### config.mk
export PLATFORM = asap7
export DESIGN_NAME = polar_transform_pipe
export DESIGN_NICKNAME = d
export VERILOG_FILES = /design/src/rtl/polar_pkg.sv /design/src/rtl/polar_butterfly_stage.sv /design/src/rtl/polar_transform_pipe.sv
export SDC_FILE = /design/constraint.sdc
export NUM_CORES = 1
export LEC_CHECK = 0
export BUFFER_PORTS_ARGS = -buffer_cell BUFx2_ASAP7_75t_R
export CAP_MARGIN = 10
export CORE_MARGIN = 2.5
export CORE_UTILIZATION = 35
export CORNER = BC
export DETAILED_ROUTE_END_ITERATION = 10
export REMOVE_ABC_BUFFERS = 1
export SLEW_MARGIN = 5
export SYNTH_ARGS = -nofsm -noshare
export SYNTH_HDL_FRONTEND = slang
export SYNTH_SLANG_ARGS = --single-unit
### constraint.sdc
# times in ps, capacitances in fF
create_clock -name clk -period 190 [get_ports clk]
set_clock_uncertainty 15 [all_clocks]
set_input_delay 9.5 -clock clk [delete_from_list [all_inputs] [get_ports clk]]
set_output_delay 9.5 -clock clk [all_outputs]
set_load 5 [all_outputs]
### src/rtl/polar_pkg.sv
// Shared constants, frame-count type and index helper for the polar encoder pipeline.
package polar_pkg;

  localparam int LOG_N_MAX = 10;
  localparam int CNT_W_DEF = 16;

  // Default-width counter type; instances with a non-default CNT_W declare their own.
  typedef logic [CNT_W_DEF-1:0] frame_cnt_t;

  // Reverse the low nbits of idx; used at elaboration to wire the reorder mux.
  function automatic int unsigned bitrev(input int unsigned idx, input int unsigned nbits);
    int unsigned r;
    r = 0;
    for (int unsigned b = 0; b < LOG_N_MAX; b++) begin
      if (b < nbits) r = r | (((idx >> b) & 1) << (nbits - 1 - b));
    end
    return r;
  endfunction

endpackage

### src/rtl/polar_butterfly_stage.sv
// One butterfly stage: XOR network with span 2**STAGE plus its data/valid/mode registers.
module polar_butterfly_stage
  import polar_pkg::*;
#(
  parameter  int LOG_N = 2,
  parameter  int STAGE = 0,
  localparam int BITS  = 2**LOG_N
) (
  input  logic            clk,
  input  logic            rst_n,
  input  logic            en,
  input  logic [BITS-1:0] v,
  input  logic            vld_in,
  input  logic            rev_in,
  output logic [BITS-1:0] y,
  input  logic [BITS-1:0] d,
  output logic [BITS-1:0] q,
  output logic            vld_q,
  output logic            rev_q
);

  localparam int H = 2**STAGE;

  // y is exposed so the owner can insert logic (the reorder mux) before the register.
  for (genvar i = 0; i < BITS; i++) begin : g_bf
    if (((i >> STAGE) & 1) == 0) begin : g_top
      assign y[i] = v[i] ^ v[i+H];
    end else begin : g_bot
      assign y[i] = v[i];
    end
  end

  always_ff @(posedge clk) begin
    if (!rst_n) begin
      q     <= '0;
      vld_q <= 1'b0;
      rev_q <= 1'b0;
    end else if (en) begin
      q     <= d;
      vld_q <= vld_in;
      rev_q <= rev_in;
    end
  end

endmodule

### src/rtl/polar_transform_pipe.sv
// Pipelined polar encoder x = u*F^{(x)n}: one butterfly per register, valid/ready on both sides.
module polar_transform_pipe
  import polar_pkg::*;
#(
  parameter  int LOG_N = 2,
  parameter  int CNT_W = 16,
  localparam int BITS  = 2**LOG_N
) (
  input  logic             clk,
  input  logic             rst_n,
  input  logic             in_valid,
  output logic             in_ready,
  input  logic             u [BITS],
  input  logic             bit_rev,
  output logic             out_valid,
  input  logic             out_ready,
  output logic             x [BITS],
  output logic [CNT_W-1:0] frame_cnt
);

  typedef logic [CNT_W-1:0] cnt_t;

  logic                       en;
  logic [LOG_N:0][BITS-1:0]   d_pipe;
  logic [LOG_N:0]             vld_pipe;
  logic [LOG_N:0]             rev_pipe;
  logic [LOG_N-1:0][BITS-1:0] y_comb;
  logic [LOG_N-1:0][BITS-1:0] y_load;
  logic                       rev_tail_unused;

  // Whole pipe advances together; in_ready is combinational from out_ready on purpose.
  assign en       = !out_valid || out_ready;
  assign in_ready = en;

  for (genvar i = 0; i < BITS; i++) begin : g_io
    assign d_pipe[0][i] = u[i];
    assign x[i]         = d_pipe[LOG_N][i];
  end

  assign vld_pipe[0]     = in_valid;
  assign rev_pipe[0]     = bit_rev;
  assign out_valid       = vld_pipe[LOG_N];
  assign rev_tail_unused = rev_pipe[LOG_N];

  for (genvar s = 0; s < LOG_N; s++) begin : g_stage
    polar_butterfly_stage #(
      .LOG_N (LOG_N),
      .STAGE (s)
    ) u_stage (
      .clk    (clk),
      .rst_n  (rst_n),
      .en     (en),
      .v      (d_pipe[s]),
      .vld_in (vld_pipe[s]),
      .rev_in (rev_pipe[s]),
      .y      (y_comb[s]),
      .d      (y_load[s]),
      .q      (d_pipe[s+1]),
      .vld_q  (vld_pipe[s+1]),
      .rev_q  (rev_pipe[s+1])
    );

    if (s == LOG_N-1) begin : g_last
      // Reorder sits in front of the final register, so it costs no cycle.
      logic [BITS-1:0] y_rev;
      for (genvar i = 0; i < BITS; i++) begin : g_rev
        localparam int unsigned RI = bitrev(i, LOG_N);
        assign y_rev[i] = y_comb[s][RI];
      end
      assign y_load[s] = rev_pipe[s] ? y_rev : y_comb[s];
    end else begin : g_mid
      assign y_load[s] = y_comb[s];
    end
  end

  always_ff @(posedge clk) begin
    if (!rst_n)                       frame_cnt <= '0;
    else if (out_valid && out_ready)  frame_cnt <= frame_cnt + cnt_t'(1);
  end

endmodule

=== Word-level counts from Yosys, hierarchy flattened ===
Cells that the tools add are included.

* Bits of input ports: 9
* Output and inout port bits: 22
* Register bits: 27

* Reductions and logical operators: 3
* Add/sub/neg operators: 1
* Bitwise logic cells: 4
* Multiplexer cells: 1

{| class="wikitable"
|+ Operators with widths
! operator !! number
|-
| $add 16x1->16 const B || 1
|-
| $xor 1x1->1 || 4
|-
| $mux 3 || 1
|-
| $logic_and 1x1->1 || 1
|-
| $logic_not 1->1 || 1
|-
| $logic_or 1x1->1 || 1
|}

=== Logic depth before layout (Yosys ltp) ===
Gate-level depths: netlist of the first run.

* Depth in word-level cells: 2
* Gate-level depth with buffers: 5
* Depth with buffers taken out: 5

=== Cells and area by module ===
Synthesis of the first run repeated with hierarchy kept, for this count alone.

* Cells, all modules: 167
* Area total of the unflattened synthesis: 21.403 sq um

{| class="wikitable"
|+ By module, submodules not included
! module !! area each (sq um) !! cells an instance !! instances
|-
| polar_transform_pipe || 12.131 || 97 || 1
|-
| polar_butterfly_stage || 4.636 || 35 || 2
|}

=== Worst setup path after synthesis of the first run ===
Ideal clock, no wire load.

* Path type: reg2reg
* Start: register g_stage[1].u_stage.vld_q
* End: register frame_cnt[10]
* Path buffers: 0
* Cell stages (with the launch flop): 5
* Period minus slack after synthesis: 194.1 ps
* Path slack: -4.1 ps
* Arrival: 164.1 ps
* Library setup time: 15.1 ps
* Cells stage by stage: DFFHQNx1 -> INVx1 -> AND4x1 -> AND5x1 -> OA21x2

* Word-level cells in the longest chain between the ends: 1

{| class="wikitable"
|+ Ends and longest elaborated chain
! item !! RTL line !! source
|-
| start, declared || polar_butterfly_stage.sv:18 || <nowiki>output logic vld_q,</nowiki>
|-
| start signal, assigned || polar_butterfly_stage.sv:40 || <nowiki>vld_q <= vld_in;</nowiki>
|-
| $logic_and 1x1->1 || polar_transform_pipe.sv:78 || <nowiki>else if (out_valid && out_ready) frame_cnt <= frame_cnt + cnt_t'(1);</nowiki>
|-
| end signal, assigned || polar_transform_pipe.sv:78 ||
|-
| end, declared || polar_transform_pipe.sv:18 || <nowiki>output logic [CNT_W-1:0] frame_cnt</nowiki>
|}

Every way passes these cells.
A chain may end at the register's enable or synchronous reset.

=== Worst setup path after layout of the first run ===
* Start: register frame_cnt[4]
* End: register frame_cnt[10]

* Word-level cells in the longest chain between the ends: 1

{| class="wikitable"
|+ Ends and longest elaborated chain
! item !! RTL line
|-
| $add 16x1->16 || polar_transform_pipe.sv:78
|}

Every way passes these cells.

==> metrics.md, run 1 <==
| Metric | Value |
|---|---|
| Outcome | `completed` |
| Drt via density | `5.74` |
| Worst EP required | `205 ps` |
| Area leader, netlist | `DFFHQNx1` |
| Routed WL | `416 um` |
| First DRT Iteration DRCs | `55` |
| Clock slew at reported path FFs | `32 ps` |
| Vias in the first global route | `1399` |
| Drt first pass iters | `3` |
| Die area | `158 sq um` |
| DRC errors left | `0` |
| Initial core utilization | `36.5%` |
| CTS Buffer Depth | `2` |
| Setup Fix Bufs, Post-CTS | `0` |
| Clock Sink Count | `27` |
| Critical path's slowest cell | `DFFHQNx1` |
| Max_cap viols | `0` |
| Root Buffer Master | `BUFx2` |
| Synthesized flop and latch total | `27` |
| CP Launch Type | `flop` |
| Non-filler cells in the finished layout | `260` |
| Site row count | `27` |
| PnR worst setup slack | `9.28 ps` |
| H-Tree Depth | `1` |
| CP max FO | `8` |
| Total Routing Usage GR | `3.17%` |
| Fin Setup TNS | `0 ps` |
| First-pass GRT wire length | `666 um` |
| Most numerous cell in the Yosys netlist | `DFFHQNx1` |
| # nets final | `216` |
| Setup Viol. Count Final | `0` |
| Total CTS buffers | `3` |
| Warnings, synthesis | `1` |
| Top post-synthesis cells by area | `DFFHQNx1 39%, OA211x2 7.6%, INVx1 5.5%` |
| Global-route track usage on M2 | `7.51%` |
| Crit end category | `flop` |
| Largest net degree at the start of global routing | `28` |
| Ys flop type | `DFFHQNx1` |
| Hold WC Path Type | `in -> reg` |
| Area growth syn-to-layout | `27.1%` |
| Final Max Slew Viols | `0` |
| Worst VDD drop | `3.73 mV` |
| Hold Vio Cnt, Final | `0` |
| DRT M2 WL | `191 um` |
| Ratio of cells with drive above 1 in the final layout | `49.5%` |
| Fin crit share | `95.1%` |
| Part of the Yosys area used for sequential elements | `39.4%` |
| Synthesized cell area | `20.0 sq um` |
| Layer with the highest usage | `M2` |
| Final Core Density | `46.4%` |
| Core Area | `54.7 sq um` |
| Worst hold slack | `2.02 ps` |
| I/O pins | `31` |
| M4 routed WL | `43 um` |
| GR M4 Demand/Resource | `1.82%` |
| Power density over the cells | `15000 nW/um^2` |
| Slew headroom | `79.4%` |
| CP peak stage delay | `46 ps` |
| F_max | `5530 MHz` |
| DP Worst Slack | `2.78 ps` |
| Synth cell count leaders | `27 x DFFHQNx1, 25 x INVx1, 13 x OA211x2` |
| Fillers | `290` |
| FFs w/ async S/R, synth | `0%` |
| Cells after synthesis | `155` |
| Port bufs | `30` |
| Avg WL per Cell | `1.60 um` |
| Routed Antenna Nets | `0` |
| Global placement routability congestion | `0.573` |
| Diode count | `0` |
| RSZ-0062 raised after global routing | `false` |
| Crit-path cells | `OR4x2 > NOR2x2 > AND5x1 > OA21x2` |
| Total congestion overflow | `0` |
| HPWL after DPL | `322 um` |
| Distinct cells, synth | `27` |
| Placed cells | `240` |
| Synth top area share | `39.4%` |
| CTS tree | `done` |
| Syn_area_per_cell | `0.129 sq um` |
| Worst Path Arrival | `196 ps` |
| Die height | `12.6 um` |
| Routed M3 length | `173 um` |
| Worst Max-Slew Pin Slew | `66.1 ps` |
| Via count | `1492` |
| Crit path time final | `181 ps` |
| M3 Use GR | `5.45%` |
| CP Class | `reg -> reg` |
| Worst-Skew Late Latency | `37 ps` |
| DIE WIDTH | `12.6 um` |
| Leakage power | `16.1 nW` |
-- critical path: cells and delay by family, from the launching register on --
| family | cells | cell delay (ps) |
|---|---|---|
| flip-flops | 1 | 46 |
| AO/OA/AOI/OAI | 1 | 16 |
| AND/OR/NAND/NOR | 3 | 94 |
-- where the power goes --
group	internal, mW	total [mW]	switching (mW)
clock network	0.0284	0.0918	0.0634
registers	0.222	0.228	0.00559
logic	0.0327	0.0605	0.0278
total	0.283	0.380	0.0968
-- layout by cell type, fill, tap and decap left out, types with 4 or more instances in the layout --
cell type | synthesis | final
AND3x1 | 8 | 8
NAND2x1 | 10 | 10
OR4x1 | 4 | 4
OA211x2 | 13 | 13
OR3x1 | 7 | 7
NOR2x1 | 6 | 5
BUFx3 | 2 | 11
INVx1 | 25 | 25
AO31x2 | 4 | 4
AO21x1 | 8 | 8
DFFHQNx1 | 27 | 27
OR2x2 | 4 | 4
BUFx2 | 7 | 50
AND2x2 | 4 | 4
-- metrics by stage --
step	instance area (sq um)	total power [mW]
after floorplan	19.2	0.273
after global placement	23.9	0.289
after detailed placement	23.9	0.289
after CTS	25.3	0.383
after global routing	25.4	0.392
final	25.4	0.380
-- layer usage --
layer | vias to the layer above | share of wire (%)
M5 | 0 | 1.9
M7 | - | 0
M1 | 628 | -
M3 | 59 | 42
M4 | 12 | 10
M6 | 0 | 0
M2 | 793 | 46
-- state kept, by name, indices dropped and copies added, names as in the netlist --
name	cells
frame_cnt	16
g_stage.u_stage.q	8
g_stage.u_stage.vld_q	2
g_stage.u_stage.rev_q	1
-- cell type report --
type	instances	area (sq um)	area share, %
Timing Repair Buffer	57	4.32	17.0
Sequential cell	27	7.87	31.0
Clock buffer	4	0.292	1.15
Inverter	26	1.15	4.54
Tap cell	54	1.57	6.20
Multi-Input combinational cell	92	10.2	40.1
-- final timing paths --
| kind | start | end | slack [ps] | depth (start not counted) |
|---|---|---|---|---|
| max | frame_cnt[4] | frame_cnt[10] | 9 | 4 |
| min | rst_n | frame_cnt[11] | 2 | 3 |
| max reg2reg | frame_cnt[4] | frame_cnt[10] | 9 | 4 |
| min reg2reg | g_stage[0].u_stage.vld_q | g_stage[1].u_stage.vld_q | 33 | 2 |
-- cell families (layout without fill, tap and decap cells) --
kind of cell	after synthesis	count (layout)	synth area share, %
AND/OR/NAND/NOR	54	54	25.5
buffers and inverters	36	87	9.92
flip-flops	27	27	39.4
AO/OA/AOI/OAI	33	33	21.2
XOR/XNOR	5	5	4.01
-- what timing repair did --
item | 4_1_cts | 5_1_grt
resized for setup | 0 | 1
hold buffers | 15 | 1
setup endpoints to repair | 0 | 1
hold endpoints to repair | 21 | 1
Power figures use the tool's default switching activity.
==> inputs of run 2 (changes only) <==
- CORE_MARGIN: 2.5 -> 1.5
- PLACE_DENSITY_LB_ADDON: not set -> 0.1
==> run 2 against run 1 <==
Total power grew 9.0%; cell count rose by 1.5%; combinational power rose by 3%; die area down 29%; wire length fell by 3.1%; sequential share of layout area down 0.64 points.
==> metrics.md, run 2 (synthesis results as in run 1) <==
| Metric | Value |
|---|---|
| Biggest regs | `frame_cnt x16, g_stage.u_stage.q x8, g_stage.u_stage.vld_q x2` |
| Vias in the first global route | `1491` |
| CTS tree | `done` |
| Worst Max-Slew Pin Slew | `66.2 ps` |
| DRC errors left | `0` |
| Setup Viol. Count Final | `0` |
| Die area | `111 sq um` |
| Worst Path Arrival | `200 ps` |
| Drt first pass iters | `2` |
| Die height | `10.6 um` |
| CP peak stage delay | `43 ps` |
| Critical path's slowest cell | `DFFHQNx1` |
| Max FFs per register | `16` |
| # nets final | `220` |
| Crit path time final | `186 ps` |
| Core Area | `54.7 sq um` |
| Most common cell after layout, fill and taps aside | `BUFx2` |
| Routed WL | `403 um` |
| Hold Vio Cnt, Final | `0` |
| Worst VDD drop | `3.60 mV` |
| First DRT Iteration DRCs | `8` |
| Site row count | `27` |
| Diode count | `0` |
| RSZ-0062 raised after global routing | `false` |
| Ratio of cells with drive above 1 in the final layout | `50.5%` |
| Global placement routability congestion | `0.521` |
| Largest Register | `frame_cnt` |
| Fillers | `297` |
| CTS Buffer Depth | `2` |
| Total congestion overflow | `0` |
| Crit-path cells | `OR4x2 > NOR2x1 > BUFx6f > AO31x2 > AND3x2` |
| Routed Antenna Nets | `0` |
| Via count | `1525` |
| Worst-Skew Late Latency | `38 ps` |
| Worst EP required | `205 ps` |
| CP Class | `reg -> reg` |
| H-Tree Depth | `1` |
| Drt via density | `5.78` |
| Crit end category | `flop` |
| HPWL after DPL | `298 um` |
| Hold WC Path Type | `in -> reg` |
| Area growth syn-to-layout | `29.8%` |
| Power density over the cells | `16000 nW/um^2` |
| Final Max Slew Viols | `0` |
| CP Buf/Inv Count | `1` |
| Outcome | `completed` |
| F_max | `5390 MHz` |
| Largest net degree at the start of global routing | `28` |
| Fin crit share | `97.7%` |
| Avg WL per Cell | `1.53 um` |
| Root Buffer Master | `BUFx2` |
| Fin Setup TNS | `0 ps` |
| CP max FO | `6` |
| Worst hold slack | `1.68 ps` |
| Clock Sink Count | `27` |
| Top Family by Delay on Critical Path | `simple AND/OR/NAND/NOR gates` |
| I/O pins | `31` |
| Clock slew at reported path FFs | `34 ps` |
| DIE WIDTH | `10.6 um` |
| Total Routing Usage GR | `4.71%` |
| Total CTS buffers | `3` |
| Max_cap viols | `0` |
| CP Launch Type | `flop` |
| Initial core utilization | `36.5%` |
| Slew headroom | `79.3%` |
| Most frequent cells in the layout | `48 x BUFx2, 27 x DFFHQNx1, 25 x INVx1` |
| First-pass GRT wire length | `685 um` |
| Port bufs | `30` |
| Leakage power | `16.9 nW` |
-- run 2: cell count changes in the layout (fill, tap and decap cells not counted), sizes merged --
| cell | delta |
|---|---|
| BUF | +4 |
-- run 2: worst paths after layout --
path / start / endpoint / slack, ps / cells after the start
setup reg to reg: frame_cnt[4] / frame_cnt[9] / 4 / 5
hold reg to reg: g_stage[0].u_stage.vld_q / g_stage[1].u_stage.vld_q / 33 / 2
setup / recovery: frame_cnt[4] / frame_cnt[9] / 4 / 5
hold / removal: rst_n / frame_cnt[1] / 2 / 3
-- run 2: cell type report --
class                           count  area [sq um]  area share [%]
Inverter                           26          1.15            4.44
Tap cell                           54          1.57            6.07
Clock buffer                        4         0.452            1.74
Multi-Input combinational cell     92          10.1            39.1
Sequential cell                    27          7.87            30.4
Timing Repair Buffer               61          4.74            18.3
-- run 2: worst reg2reg max path, stage by stage (launching register included) --
cell      delay [ps]
DFFHQNx1          43
OR4x2             39
NOR2x1            26
BUFx6f            20
AO31x2            15
AND3x2            20
-- run 2: timing repair --
action | 4_1_cts | 5_1_grt
resized for setup | 0 | 2
setup buffers | 0 | 1
hold endpoints to repair | 21 | 0
endpoints found under the setup margin | 0 | 2
hold buffers | 16 | 0
-- run 2: report_power, final --
| part | internal, mW | switching (mW) |
|---|---|---|
| combinational | 0.0342 | 0.0281 |
| sequential | 0.222 | 0.00568 |
| clock | 0.0577 | 0.0664 |
-- run 2: metal layers --
layer,up-vias,wire [um],track usage (%)
M4,20,38,1.96
M5,0,15,1.50
M1,636,-,-
M3,79,175,8.08
M2,790,173,11.5
M6,0,0,0
M7,-,0,0
-- run 2: metrics by stage --
| step | instances | worst slack (ps) | total power, mW | cell area [sq um] | utilization [%] |
|---|---|---|---|---|---|
| CTS | 263 | 2.28 | 0.418 | 25.8 | 47.2 |
| floorplan | 145 | -13.7 | 0.273 | 19.2 | - |
| global placement | 243 | 6.61 | 0.290 | 24.2 | 44.2 |
| global route | 264 | 0.00319 | 0.427 | 25.9 | 47.4 |
| detailed placement | 243 | 4.74 | 0.290 | 24.2 | 44.2 |
| finish | 264 | 4.43 | 0.414 | 25.9 | 47.4 |
